### src/rtl/fetch_controller.sv
// -----------------------------------------------------------------------------
// fetch_controller
//
// Instruction fetch sequencer. It issues one memory request at a time, captures
// the returned word into a registered output slot, and holds that slot until
// downstream consumes it. Redirects cancel the held word or the in-flight
// request. A redirect that arrives while a request is outstanding sends the FSM
// to FLUSH, which waits for the stale ack and throws the word away.
//
// Configuration macros:
//   PC_WIDTH         address width (default 32)
//   IWIDTH           instruction width (default 32)
//   FETCH_TIMEOUT_EN when defined, an unacknowledged request is dropped for
//                    one cycle after TIMEOUT waiting cycles and then reissued.
//                    fc_o_timeout pulses during the dropped cycle.
//
// Ports:
//   fc_clk, fc_rst      clock, synchronous active-high reset
//   fc_i_ce             fetch enable
//   fc_i_stall          downstream not ready; the held word is not consumed
//   fc_i_redirect(_pc)  redirect strobe and target address
//   fc_o_req, fc_o_addr memory request (level) and its address
//   fc_i_ack, fc_i_instr one-cycle acknowledge and the returned word
//   fc_o_instr, fc_o_pc, fc_o_valid  fetched word, its address, slot occupied
//   fc_o_timeout        one-cycle ack-timeout pulse (constant 0 without macro)
// -----------------------------------------------------------------------------
`ifndef PC_WIDTH
`define PC_WIDTH 32
`endif
`ifndef IWIDTH
`define IWIDTH 32
`endif

module fetch_controller #(
  parameter logic [`PC_WIDTH-1:0] RESET_PC = '0,
  parameter int unsigned          TIMEOUT  = 15   // must be >= 1
) (
  input  logic                 fc_clk,
  input  logic                 fc_rst,
  input  logic                 fc_i_ce,
  input  logic                 fc_i_stall,
  input  logic                 fc_i_redirect,
  input  logic [`PC_WIDTH-1:0] fc_i_redirect_pc,
  output logic                 fc_o_req,
  output logic [`PC_WIDTH-1:0] fc_o_addr,
  input  logic                 fc_i_ack,
  input  logic [`IWIDTH-1:0]   fc_i_instr,
  output logic [`IWIDTH-1:0]   fc_o_instr,
  output logic [`PC_WIDTH-1:0] fc_o_pc,
  output logic                 fc_o_valid,
  output logic                 fc_o_timeout
);

  typedef enum logic [1:0] {S_IDLE, S_REQ, S_HOLD, S_FLUSH} state_e;

  state_e                 state_q, state_d;
  logic [`PC_WIDTH-1:0]   pc_q, pc_d;       // next fetch address
  logic [`PC_WIDTH-1:0]   addr_q, addr_d;   // address of the current request
  logic [`PC_WIDTH-1:0]   opc_q, opc_d;     // address of the held word
  logic [`IWIDTH-1:0]     instr_q, instr_d;
  logic                   valid_q, valid_d;
  logic                   req_q, req_d;
  logic                   ack_ok;

`ifdef FETCH_TIMEOUT_EN
  localparam int unsigned CNT_W = (TIMEOUT < 2) ? 1 : $clog2(TIMEOUT);
  logic [CNT_W-1:0] cnt_q, cnt_d;
  logic             timeout_q, timeout_d;
`endif

  always_comb begin
    // NOTE: every next-state value defaults to its current value before any
    // branch, so no path through this block can infer a latch.
    state_d = state_q;
    pc_d    = pc_q;
    addr_d  = addr_q;
    opc_d   = opc_q;
    instr_d = instr_q;
    valid_d = valid_q;

    // An ack is only meaningful while the request line is high. The line is
    // low in IDLE/HOLD and during a timeout drop cycle.
    ack_ok = fc_i_ack && req_q;

    if (fc_i_redirect) begin
      pc_d    = fc_i_redirect_pc;
      valid_d = 1'b0;
      case (state_q)
        S_REQ: begin
          if (ack_ok) begin
            addr_d = fc_i_redirect_pc;   // returned word dropped, refetch now
          end else begin
            state_d = S_FLUSH;           // keep addr until the stale ack lands
          end
        end
        S_FLUSH: begin
          // A redirect without an ack keeps waiting. A redirect with an ack
          // retires the stale request here; otherwise FLUSH would wait for an
          // ack that never comes.
          if (ack_ok) begin
            if (fc_i_ce) begin
              addr_d  = fc_i_redirect_pc;
              state_d = S_REQ;
            end else begin
              state_d = S_IDLE;
            end
          end
        end
        default: begin                   // IDLE, HOLD
          if (fc_i_ce) begin
            addr_d  = fc_i_redirect_pc;
            state_d = S_REQ;
          end else begin
            state_d = S_IDLE;
          end
        end
      endcase
    end else begin
      case (state_q)
        S_IDLE: begin
          if (fc_i_ce) begin
            addr_d  = pc_q;
            state_d = S_REQ;
          end
        end
        S_REQ: begin
          if (!fc_i_ce) begin
            // Fetch disabled: the bus request must still complete, but its
            // word is discarded. If the ack is already here, nothing is left.
            state_d = ack_ok ? S_IDLE : S_FLUSH;
          end else if (ack_ok) begin
            instr_d = fc_i_instr;
            opc_d   = addr_q;
            valid_d = 1'b1;
            pc_d    = addr_q + `PC_WIDTH'(4);  // wraps modulo 2^PC_WIDTH
            state_d = S_HOLD;
          end
        end
        S_HOLD: begin
          if (!fc_i_ce) begin
            valid_d = 1'b0;
            state_d = S_IDLE;
          end else if (!fc_i_stall) begin
            valid_d = 1'b0;
            addr_d  = pc_q;
            state_d = S_REQ;
          end
        end
        S_FLUSH: begin
          if (ack_ok) begin
            if (fc_i_ce) begin
              addr_d  = pc_q;
              state_d = S_REQ;
            end else begin
              state_d = S_IDLE;
            end
          end
        end
        default: state_d = S_IDLE;
      endcase
    end

`ifdef FETCH_TIMEOUT_EN
    // Count waiting cycles of one continuous request. Any ack, a state change
    // or the drop cycle itself restarts the count.
    cnt_d     = '0;
    timeout_d = 1'b0;
    if ((state_q == S_REQ || state_q == S_FLUSH) && state_d == state_q &&
        req_q && !ack_ok) begin
      if (cnt_q == CNT_W'(TIMEOUT - 1)) begin
        timeout_d = 1'b1;
      end else begin
        cnt_d = cnt_q + CNT_W'(1);
      end
    end
    req_d = (state_d == S_REQ || state_d == S_FLUSH) && !timeout_d;
`else
    req_d = (state_d == S_REQ || state_d == S_FLUSH);
`endif
  end

  always_ff @(posedge fc_clk) begin
    if (fc_rst) begin
      state_q   <= S_IDLE;
      pc_q      <= RESET_PC;
      addr_q    <= RESET_PC;
      opc_q     <= '0;
      instr_q   <= '0;
      valid_q   <= 1'b0;
      req_q     <= 1'b0;
`ifdef FETCH_TIMEOUT_EN
      cnt_q     <= '0;
      timeout_q <= 1'b0;
`endif
    end else begin
      // NOTE: non-blocking assignments so every register samples the values
      // from before this edge, whatever the statement order.
      state_q   <= state_d;
      pc_q      <= pc_d;
      addr_q    <= addr_d;
      opc_q     <= opc_d;
      instr_q   <= instr_d;
      valid_q   <= valid_d;
      req_q     <= req_d;
`ifdef FETCH_TIMEOUT_EN
      cnt_q     <= cnt_d;
      timeout_q <= timeout_d;
`endif
    end
  end

  assign fc_o_req   = req_q;
  assign fc_o_addr  = addr_q;
  assign fc_o_instr = instr_q;
  assign fc_o_pc    = opc_q;
  assign fc_o_valid = valid_q;

`ifdef FETCH_TIMEOUT_EN
  assign fc_o_timeout = timeout_q;
`else
  assign fc_o_timeout = 1'b0;
  logic unused_timeout;
  assign unused_timeout = (TIMEOUT != 0);
`endif

endmodule
### config.mk
export PLATFORM = asap7
export DESIGN_NAME = fetch_controller
export DESIGN_NICKNAME = d
export VERILOG_FILES = /design/src/rtl/fetch_controller.sv
export SDC_FILE = /design/constraint.sdc
export NUM_CORES = 1
export LEC_CHECK = 0
export ABC_AREA = 1
export ABC_CLOCK_PERIOD_IN_PS = 455
export BUFFER_PORTS_ARGS = -buffer_cell BUFx2_ASAP7_75t_R
export CELL_PAD_IN_SITES_DETAIL_PLACEMENT = 0
export CELL_PAD_IN_SITES_GLOBAL_PLACEMENT = 1
export CORE_UTILIZATION = 35
export CORNER = TC
export CTS_BUF_LIST = BUFx16f_ASAP7_75t_R
export CTS_CLUSTER_DIAMETER = 8
export DETAILED_ROUTE_END_ITERATION = 8
export MAX_ROUTING_LAYER = M5
export PLACE_DENSITY_LB_ADDON = 0.3
export SYNTH_ARGS = -nofsm -noshare
export SYNTH_HDL_FRONTEND = slang
export SYNTH_SLANG_ARGS = --single-unit
### constraint.sdc
# times in ps, capacitances in fF
create_clock -name fc_clk -period 455 [get_ports fc_clk]
set_input_delay 22.75 -clock fc_clk [delete_from_list [all_inputs] [get_ports fc_clk]]
set_output_delay 22.75 -clock fc_clk [all_outputs]
set_load 0.5 [all_outputs]
; ---- After elaboration in Yosys (flattened, before gate mapping)
; Cells that the tools add are included.
[classes]
addsub = 1
eq_ne = 12
muxes = 31
bitwise_logic = 1
n_reduce_logical = 13
[ops]
columns = operator, count
row1 = 32-bit 2-to-1 mux, 12
row2 = 32-bit one-hot mux with 3 select lines, 1
row3 = 32-bit one-hot mux with 2 select lines, 1
row4 = "32-bit by 3-bit adder with 32-bit output, second input constant", 1
row5 = 2-bit 2-to-1 mux, 9
row6 = "3-bit != test, second input constant", 4
row7 = 2-bit one-hot mux with 4 select lines, 1
row8 = 4-bit AND reduction, 2
row9 = 2-bit nonzero test, 4
row10 = "2-bit == test, second input constant", 3
row11 = "2-bit != test, second input constant", 3
row12 = 1-bit 2-to-1 mux, 5
row13 = 5-bit AND reduction, 1
row14 = "2-bit by 1-bit == test with 1-bit output, second input constant", 2
row15 = 2-bit one-hot mux with 2 select lines, 1
row16 = 4-bit nonzero test, 1
row17 = 3-bit AND reduction, 1
row18 = 2-bit zero test, 1
row19 = 1-bit one-hot mux with 2 select lines, 1
row20 = 2-bit OR reduction, 1
row21 = 1-bit logical AND, 1
row22 = 1-bit logical OR, 1
row23 = 1-bit NOT, 1
[totals]
reg_bits = 132
inputBits = 70
output_inout_bits = 99
wordCells = 65

; ---- Longest topological paths before layout
; Gate-level depths: netlist of the first run.
[logic_depth]
ltp_word = 7
ltp_mapped = 8
depth_no_buf = 7

; ---- Worst setup path before layout of the first run
; No wires, ideal clock.
[synth_path]
kind = flip-flop to flip-flop
startpoint = register addr_q[2], in the netlist fc_o_addr[2]
endpoint = register pc_q[14]
setup_time_ps = 21.5
t_arrival_ps = 234.1
required_time_ps = 433.5
setup_slack_ps = 199.4
stages_incl_launch_ff = 8
path_buffers = 0
synth_period_minus_slack_ps = 255.6
cell_sequence = DFFHQNx1 -> NOR2x2 -> NAND2x2 -> NOR2x1 -> NAND2x1 -> AND2x2 -> OAI21x1 -> AOI21x1
[synth_between]
elab_chain_cells = 5
[synth_lines]
columns = element, line
row1 = "start, declared", 58  ; logic [`PC_WIDTH-1:0] addr_q, addr_d;
row2 = "start signal, assigned", 200  ; addr_q <= addr_d;
row3 = 32-bit by 3-bit adder with 32-bit output, 135  ; pc_d = addr_q + `PC_WIDTH'(4);
row4 = 32-bit 2-to-1 mux, 131  ; end else if (ack_ok) begin
row5 = 32-bit 2-to-1 mux, 127  ; if (!fc_i_ce) begin
row6 = 32-bit 2-to-1 mux, 119  ; case (state_q)
row7 = 32-bit 2-to-1 mux, 85  ; if (fc_i_redirect) begin
row8 = "end signal, assigned", 199  ; pc_q <= pc_d;
row9 = "end, declared", 57  ; logic [`PC_WIDTH-1:0] pc_q, pc_d;
; Every way passes these cells. The select of a mux whose other input is x is not followed.
; A chain may end at the register's enable or synchronous reset.

; ---- Worst setup path after layout of the first run
[layout_path]
startpoint = register state_q[0]
endpoint = register pc_q[11]
[layout_between]
elab_chain_cells = 3
[layout_lines]
columns = element, line
row1 = "start, declared", 56  ; state_e state_q, state_d;
row2 = "start signal, assigned", 198  ; state_q <= state_d;
row3 = 2-bit by 1-bit == test with 1-bit output, 119
row4 = 2-bit nonzero test (no source line), -
row5 = 3-bit AND reduction (no source line), -
; Every way passes these cells.

==> results of run 1 <==
==> layout by cell type, fill, tap and decap left out, drive strengths merged, types with 10 or more instances in the layout <==
| cell | n |
|---|---|
| AO21 | 36 |
| BUF | 230 |
| DFFHQN | 131 |
| OAI21 | 55 |
| OA21 | 120 |
| AOI21 | 45 |
| AND2 | 72 |
| NAND3 | 11 |
| NOR2 | 117 |
| AOI211 | 10 |
| NAND2 | 55 |
| INV | 148 |
==> stage by stage <==
step           std cells  setup WS, ps  total power, mW  hold slack (ps)
6_report            1189           125             1.11             3.08
5_1_grt             1189           111             1.14            0.327
4_1_cts             1189           119             1.12           0.0540
3_5_place_dp        1129           101            0.600             55.8
3_3_place_gp        1129           103            0.600             55.2
2_1_floorplan        872           199            0.560             32.0
==> area by class of cell <==
type	count	share of cell area (%)
repair buffers	208	12.1
multi-input cells	551	44.2
clock inverters	10	0.704
flip-flops and latches	131	29.7
well taps	128	2.91
inverters	138	4.81
clock buffers	22	5.49
tie cells	1	0.0341
==> sequential cells by signal, indices dropped and copies added, names as in the netlist <==
signal	flops
fc_o_addr	32
fc_o_instr	32
fc_o_pc	32
pc_q	32
state_q	2
fc_o_valid	1
==> cells in the mapped netlist, drive strengths merged <==
master  count  area (um2)
OA211       6       0.700
XOR2        1       0.160
OR2         5       0.437
AOI211     10        1.75
AO21       36        3.15
AND3        5       0.554
AO22        1       0.146
OAI21      55        6.42
AND2       72        6.30
INV       138        6.15
AOI21      45        5.25
DFFHQN    131        38.2
NOR2      117        11.5
BUF        51        4.56
NAND3      11        1.76
OAI22       2       0.292
OR3         8       0.700
AOI221      1       0.204
TIELO       1      0.0437
OA21      120        12.2
NOR3        1       0.160
NAND2      55        4.99
==> routing by layer <==
| layer | GRT usage [%] | share of wire, % | vias up |
|---|---|---|---|
| M1 | - | - | 3110 |
| M5 | 2.58 | 3.9 | 0 |
| M4 | 2.44 | 6.5 | 110 |
| M2 | 18.1 | 42 | 4014 |
| M3 | 15.8 | 47 | 297 |
| M6 | - | 0 | 0 |
| M7 | - | 0 | - |
==> timing repair <==
action	in CTS	in global routing
endpoints found under the hold margin	28	0
hold buffers	28	0
setup endpoints to repair	0	0
==> cells by family (layout without fill, tap and decap cells) <==
| logic type | Yosys count | count (layout) | synth area share, % |
|---|---|---|---|
| xor gates and xnor gates | 1 | 1 | 0.152 |
| other | 1 | 1 | 0.0414 |
| DFF | 131 | 131 | 36.1 |
| buffers and inverters | 189 | 378 | 10.1 |
| and+or+nand+nor | 274 | 274 | 25.0 |
| AOI/OAI and AO/OA | 276 | 276 | 28.5 |
==> how the worst min path moves through the flow <==
| stage | start | to | slack [ps] | cells after the start |
|---|---|---|---|---|
| finish | fc_i_instr[12] | fc_o_instr[12] | 3 | 3 |
| global placement | fc_i_redirect_pc[6] | pc_q[6] | 55 | 3 |
| global route | fc_i_instr[15] | fc_o_instr[15] | 0.3 | 3 |
| floorplan | fc_i_redirect_pc[6] | pc_q[6] | 32 | 2 |
| CTS | fc_i_instr[17] | fc_o_instr[17] | 0.05 | 3 |
| detailed placement | fc_i_redirect_pc[6] | pc_q[6] | 56 | 3 |
==> worst max-delay path, delay by kind of cell (launching register included) <==
family / cells / cell delay, ps
buffers and inverters: 3 / 94
AO/OA/AOI/OAI: 2 / 44
AND/OR/NAND/NOR: 3 / 89
flip-flops: 1 / 75
==> power by group <==
part / internal [mW] / switching (mW)
sequential: 0.378 / 0.0247
clock: 0.340 / 0.180
combinational: 0.0923 / 0.0988
==> results.json, run 1 <==
{
  "multi_input_area_um2": 56.7,
  "relSlewSlack_pct": 39.9,
  "cp-startpoint": "state_q[0]",
  "netlist_area_um2": 106,
  "place_area_um2": 118,
  "cp_cell_sequence": "INVx4 -> NAND2x2 -> OR2x2 -> BUFx3 -> AND2x2 -> INVx1 -> OA21x2 -> AOI21x1",
  "route.layer.m2.wl_um": 1020,
  "fill_cells": 1616,
  "cts-root-buf": "BUFx16f",
  "gp_congestion": 0.569,
  "routedWlPerCell_um": 2.03,
  "critPathKind": "reg -> reg",
  "htree_levels": 4,
  "clkTransAtPathRegs_ps": 12,
  "crit_path_start_kind": "flop",
  "die_h_um": 19.4,
  "leakage_nw": 116,
  "area_growth_pct": 21.5,
  "syn_inst": 872,
  "cp.arrival_ps": 368,
  "ys_seq_area_share_pct": 36.1,
  "cts.sink_count": 131,
  "fin_crit_sh_pct": 72.6,
  "io_buffer_count": 167,
  "r2r_cells": 8,
  "m4_wirelength_um": 157,
  "min_path_type": "in -> reg",
  "wl_um": 2410,
  "vdd_drop_max_uv": 4300,
  "ant_nets": 0,
  "regArea_um2": 38.2,
  "cts_made_buffers": 17,
  "grt.total_usage_pct": 10.4,
  "drc": 0,
  "start_util_pct": 35.3,
  "cts_setup_buffers": 0,
  "vias": 7531,
  "cp_max_fo": 22,
  "clk_latency_ps": 61,
  "worstReg2RegEnd": "pc_q[11]",
  "setup_viol": 0,
  "cpPeakStageDelay_ps": 75,
  "m3WireLength_um": 1150,
  "vias_per_cell": 6.33,
  "core_um2": 300,
  "final_nets": 1118,
  "ys_warn_count": 1,
  "die-width_um": 19.4,
  "period_minus_slack_ps": 330,
  "grt_max_degree": 62,
  "grt_first_pass_wirelength_um": 3720,
  "end_kind": "flop",
  "final_area_um2": 128,
  "ff2ff_setup_slack_ps": 125,
  "drtIter0Drc": 102,
  "clock_path_buffers": 2,
  "n_antenna_cell": 0,
  "fin_util_pct": 42.9,
  "rows": 64,
  "timing.rr.start": "state_q[0]",
  "fmax_mhz": 3030,
  "p_per_area_mw_per_mm2": 8680,
  "cts_tree": "done",
  "clock_skew_ps": 6.24,
  "synthesis.nets": 942,
  "die_area_um2": 375,
  "required_ps": 493,
  "first_pass_iters": 3,
  "ys_types": 31,
  "maxCapViolCount": 0,
  "outcome": "finished clean",
  "endpoint": "pc_q[11]",
  "rsz0062_at_grt": "no",
  "ys_seq_elements": 131,
  "avgSynthCellArea_um2": 0.121,
  "worst-slew-pin-transition_ps": 192,
  "fin_tns_setup_ps": 0,
  "hold_viol_final": 0,
  "post_cts_resized": 0,
  "grt_pass1_vias": 7299,
  "slew_viol_final": 0,
  "drive_gt1_share_pct": 44.9,
  "post-dp-hpwl_um": 1730,
  "cp_slowest_cell": "DFFHQNx1",
  "grt_overflow": 0,
  "ioPinCount": 169
}
No activity file was read; power rests on OpenSTA's default activity.
==> inputs of run 2 (changes only) <==
--- a/config.mk
+++ b/config.mk
@@ -6,7 +6,7 @@
 export NUM_CORES = 1
 export LEC_CHECK = 0
 export ABC_AREA = 1
-export ABC_CLOCK_PERIOD_IN_PS = 455
+export ABC_CLOCK_PERIOD_IN_PS = 330
 export BUFFER_PORTS_ARGS = -buffer_cell BUFx2_ASAP7_75t_R
 export CELL_PAD_IN_SITES_DETAIL_PLACEMENT = 0
 export CELL_PAD_IN_SITES_GLOBAL_PLACEMENT = 1
==> constraint.sdc (replaced) <==
# times in ps, capacitances in fF
create_clock -name fc_clk -period 330 [get_ports fc_clk]
set_input_delay 16.5 -clock fc_clk [delete_from_list [all_inputs] [get_ports fc_clk]]
set_output_delay 16.5 -clock fc_clk [all_outputs]
set_load 0.5 [all_outputs]
==> run 2 against run 1 <==
Against the previous run: cell area increased by 0.66%; die area stayed put; first-iteration DRC count decreased by 11%; utilization up 0.28 points; global-route usage barely moved; fmax increased by 12%; non-clock buffer count rose by 16; register-to-register slack worse by 89 ps; clock power up 27%; final cell count is 1.3% higher; worst setup slack worse by 89 ps; critical path type unchanged; critical endpoint is now pc_q[24]; largest cell class unchanged; largest power group unchanged; highest routed layer unchanged.
==> results.json, run 2 (synthesis gave the netlist of run 1 again) <==
{
  "outcome": "finished clean",
  "place_area_um2": 119,
  "htree_levels": 4,
  "cts-root-buf": "BUFx16f",
  "die_h_um": 19.4,
  "leakage_nw": 117,
  "ff2ff_setup_slack_ps": 36,
  "relSlewSlack_pct": 38.5,
  "cp_slowest_cell": "DFFHQNx1",
  "fmax_mhz": 3400,
  "final_nets": 1134,
  "grt_pass1_vias": 7572,
  "wl_um": 2400,
  "rsz0062_at_grt": "no",
  "layout_commonest_cell": "BUFx2",
  "fin_util_pct": 43.2,
  "die_area_um2": 375,
  "post-dp-hpwl_um": 1740,
  "rows": 64,
  "r2r_cells": 8,
  "cp_common_cell": "OR2x2",
  "stdcell_count": 1204,
  "most-common-layout-cells": "BUFx2 (210), INVx1 (134), DFFHQNx1 (131)",
  "drtIter0Drc": 91,
  "ioPinCount": 169,
  "clk_latency_ps": 63,
  "cts.sink_count": 131,
  "place_worst_setup_slack_ps": 45.9,
  "worstReg2RegEnd": "pc_q[24]",
  "clkTransAtPathRegs_ps": 14,
  "cts_tree": "done",
  "cp.arrival_ps": 332,
  "grt.total_usage_pct": 10.4,
  "clock_path_buffers": 2,
  "maxCapViolCount": 0,
  "setup_viol": 0,
  "place_inst": 1130,
  "cts_setup_buffers": 0,
  "worst-slew-pin-transition_ps": 197,
  "fin_tns_setup_ps": 0,
  "vias": 7668,
  "drive_gt1_share_pct": 45.5,
  "holdBufCountCts": 43,
  "finalWorstSetupSlack_ps": 36.1,
  "grt_overflow": 0,
  "required_ps": 368,
  "endpoint": "pc_q[24]",
  "critPathTopFamily": "simple AND/OR/NAND/NOR gates",
  "hold_viol_final": 0,
  "io_buffer_count": 167,
  "core_um2": 300,
  "path_buf_inv": 2,
  "drc": 0,
  "cp_max_fo": 29,
  "first_pass_iters": 2,
  "routedWlPerCell_um": 1.99,
  "grt_max_degree": 56,
  "critPathKind": "reg -> reg",
  "final_area_um2": 129,
  "vdd_drop_max_uv": 5150,
  "end_kind": "flop",
  "ant_nets": 0,
  "cpPeakStageDelay_ps": 73,
  "slew_viol_final": 0,
  "fin_crit_sh_pct": 89.1,
  "min_path_type": "in -> reg",
  "path_depth": 8,
  "timing.rr.start": "state_q[0]",
  "start_util_pct": 35.3,
  "die-width_um": 19.4,
  "area_growth_pct": 22.3,
  "post_cts_resized": 0,
  "cts_made_buffers": 17,
  "p_per_area_mw_per_mm2": 11500,
  "vias_per_cell": 6.37,
  "gp_congestion": 0.579,
  "grt_first_pass_wirelength_um": 3750,
  "cp_cell_sequence": "INVx4 -> NAND2x2 -> OR2x2 -> NOR2x1 -> BUFx6f -> NAND2x1 -> OR2x2 -> AOI21x1",
  "crit_path_start_kind": "flop",
  "period_minus_slack_ps": 294,
  "n_antenna_cell": 0,
  "clock_skew_ps": 8.03,
  "cp-startpoint": "state_q[0]"
}
## run 2: per-layer routing
metal  vias up  wire length (um)  track usage [%]
M1        3141                 -                -
M2        4116              1000             18.0
M3         306              1130             15.9
M4         105               163             2.42
M5           0               105             2.67
M6           0                 0                -
M7           -                 0                -
## run 2: report_power, final
part / total [mW] / switching (mW) / internal, mW / leakage [nW]
logic: 0.270 / 0.138 / 0.132 / 76.3
clock network: 0.661 / 0.236 / 0.426 / 11.2
registers: 0.554 / 0.0335 / 0.521 / 29.2
total: 1.49 / 0.407 / 1.08 / 117
## run 2: tightest hold or removal path, cell delays in order
cell,delay [ps]
BUFx2,15
BUFx2,17
AND2x2,20
AOI21x1,10
AOI21x1,9
## run 2: area by class of cell
cell class	instances	area [um2]
multi-input combinational	551	56.7
inverter	138	6.18
tie	1	0.0437
timing repair buffer	224	17.1
clock buffer	20	6.42
sequential	131	38.2
tap	128	3.73
fill	1678	170
clock inverter	11	0.860
## run 2: worst min-delay path by stage
stage | endpoint | slack, ps | cells after the start | from
CTS | pc_q[3] | 4 | 5 | fc_i_redirect_pc[3]
floorplan | pc_q[6] | 26 | 2 | fc_i_redirect_pc[6]
detailed placement | pc_q[6] | 49 | 3 | fc_i_redirect_pc[6]
finish | pc_q[3] | 11 | 5 | fc_i_redirect_pc[3]
global placement | pc_q[6] | 49 | 3 | fc_i_redirect_pc[6]
global route | fc_o_instr[16] | 10 | 4 | fc_i_instr[16]
## run 2: through the flow
step	hold slack [ps]	power [mW]
2_1_floorplan	25.8	0.772
3_3_place_gp	49.0	0.829
3_5_place_dp	49.1	0.830
4_1_cts	3.91	1.50
5_1_grt	9.73	1.53
6_report	11.1	1.49
==> inputs of run 3 (changes only) <==
--- a/config.mk
+++ b/config.mk
@@ -10,6 +10,7 @@
 export BUFFER_PORTS_ARGS = -buffer_cell BUFx2_ASAP7_75t_R
 export CELL_PAD_IN_SITES_DETAIL_PLACEMENT = 0
 export CELL_PAD_IN_SITES_GLOBAL_PLACEMENT = 1
+export CORE_MARGIN = 2
 export CORE_UTILIZATION = 35
 export CORNER = TC
 export CTS_BUF_LIST = BUFx16f_ASAP7_75t_R
@@ -17,6 +18,7 @@
 export DETAILED_ROUTE_END_ITERATION = 8
 export MAX_ROUTING_LAYER = M5
 export PLACE_DENSITY_LB_ADDON = 0.3
+export SKIP_LAST_GASP = 1
 export SYNTH_ARGS = -nofsm -noshare
 export SYNTH_HDL_FRONTEND = slang
 export SYNTH_SLANG_ARGS = --single-unit
==> run 3 against run 2 <==
Against the previous run: utilization rose by 1.0 points; sequential cell count unchanged; clock-buffer cell count increased by 1; worst hold slack worse by 7.2 ps; sequential share of layout area down 0.14 points; wire length increased by 9.2%; combinational power is essentially flat; first-iteration DRC count shrank 57%; sequential power is essentially flat; clock power grew 5.6%; critical path type unchanged; via count shrank 0.73%; total power up 2.5%.
==> results.json, run 3 (synthesis gave the netlist of run 1 again) <==
{
  "grt.total_usage_pct": 9.01,
  "cp-startpoint": "state_q[0]",
  "ant_nets": 0,
  "area_growth_pct": 22.9,
  "gp_congestion": 0.566,
  "period_minus_slack_ps": 311,
  "cp.arrival_ps": 355,
  "post-dp-hpwl_um": 1960,
  "power_mw": 1.52,
  "r2r_cells": 7,
  "maxCapViolCount": 0,
  "rsz0062_at_grt": "no",
  "end_kind": "flop",
  "worst-slew-pin-transition_ps": 201,
  "grt_overflow": 0,
  "relSlewSlack_pct": 37.3,
  "cp_max_fo": 88,
  "clock_path_buffers": 2,
  "grt_pass1_vias": 7282,
  "ff2ff_setup_slack_ps": 19,
  "fmax_mhz": 3210,
  "cts_made_buffers": 17,
  "cts.sink_count": 131,
  "path_buf_inv": 2,
  "p_comb_share_pct": 17.8,
  "worstReg2RegEnd": "fc_o_pc[17]",
  "p_sw_share_pct": 27.7,
  "slew_viol_final": 0,
  "required_ps": 374,
  "clkPwrFrac_pct": 45.9,
  "vdd_drop_max_uv": 5470,
  "start_util_pct": 36.0,
  "finalWorstSetupSlack_ps": 18.6,
  "wl_um": 2620,
  "p_per_area_mw_per_mm2": 11700,
  "layout_commonest_cell": "BUFx2",
  "endpoint": "fc_o_pc[17]",
  "die_area_um2": 457,
  "htree_levels": 4,
  "place_worst_setup_slack_ps": 44.9,
  "setup_viol": 0,
  "first_pass_iters": 2,
  "outcome": "finished clean",
  "place_inst": 1130,
  "ioPinCount": 169,
  "crit_path_start_kind": "flop",
  "multi_input_area_um2": 56.7,
  "fin_tns_setup_ps": 0,
  "clock_skew_ps": 8.69,
  "cp_cell_sequence": "INVx4 -> NAND2x2 -> OR3x1 -> BUFx24 -> NOR2x1 -> AO21x1 -> AND2x2",
  "fin_util_pct": 44.2,
  "leakage_nw": 118,
  "vias_per_cell": 6.33,
  "n_antenna_cell": 0,
  "final_area_um2": 130,
  "post_cts_resized": 0,
  "rows": 63,
  "critPathKind": "reg -> reg",
  "grt_max_degree": 89,
  "hp-start": "fc_i_redirect_pc[14]",
  "regArea_um2": 38.2,
  "cpPeakStageDelay_ps": 72,
  "most-common-layout-cells": "BUFx2 (207), INVx1 (133), DFFHQNx1 (131)",
  "timing.rr.start": "state_q[0]",
  "grt_first_pass_wirelength_um": 3990,
  "die_h_um": 21.4,
  "routedWlPerCell_um": 2.18,
  "clkTransAtPathRegs_ps": 12,
  "core_um2": 294,
  "drtIter0Drc": 39,
  "final_nets": 1133,
  "seq_power_share_pct": 36.4,
  "worstHoldPathCells": 4,
  "drc": 0,
  "fill_cells": 1579,
  "clk_latency_ps": 63,
  "power.internal_mw": 1.10,
  "p_sw_mw": 0.421,
  "fin_crit_sh_pct": 94.4,
  "drive_gt1_share_pct": 45.6,
  "path_depth": 7,
  "cp_slowest_cell": "DFFHQNx1",
  "hold_viol_final": 0,
  "min_path_type": "in -> reg",
  "vias": 7612,
  "place_area_um2": 119,
  "cts_tree": "done",
  "cts-root-buf": "BUFx16f",
  "worst_hold_slack_ps": 3.88,
  "die-width_um": 21.4,
  "stdcell_count": 1202,
  "critPathTopFamily": "simple AND/OR/NAND/NOR gates",
  "io_buffer_count": 167
}
## run 3: final cells by class
class	instances	share of cell area (%)
well taps	126	2.83
clock inverters	11	0.909
flip-flops and latches	131	29.4
repair buffers	223	13.2
tie cells	1	0.0337
clock buffers	21	5.19
multi-input cells	551	43.7
inverters	138	4.76
## run 3: what timing repair did
| item | in CTS | in global routing |
|---|---|---|
| setup buffers | 0 | 0 |
| hold buffers | 40 | 0 |
| endpoints found under the hold margin | 38 | 0 |
## run 3: layer usage
metal / wire, um / GRT usage [%] / vias to the layer above
M4: 208 / 3.01 / 110
M3: 1230 / 13.8 / 294
M7: 0 / - / -
M2: 1070 / 14.6 / 4068
M6: 0 / - / 0
M5: 119 / 2.32 / 0
M1: - / - / 3140
## run 3: worst min path at each step
stage	end	slack, ps
floorplan	pc_q[6]	26
global placement	pc_q[6]	49
detailed placement	pc_q[6]	50
finish	pc_q[14]	4
CTS	pc_q[14]	0.4
global route	pc_q[14]	1
## run 3: tightest hold or removal path: cells and delay by family
kind | cells | cell delay (ps)
AO/OA/AOI/OAI | 2 | 22
AND/OR/NAND/NOR | 1 | 20
buffers and inverters | 1 | 15
## run 3: power by group through the flow
stage,clock (mW),sequential [mW],combinational [mW]
3_5_place_dp,0,0.566,0.266
4_1_cts,0.705,0.554,0.275
3_3_place_gp,0,0.566,0.265
5_1_grt,0.719,0.556,0.287
6_report,0.698,0.554,0.271
2_1_floorplan,0,0.559,0.214
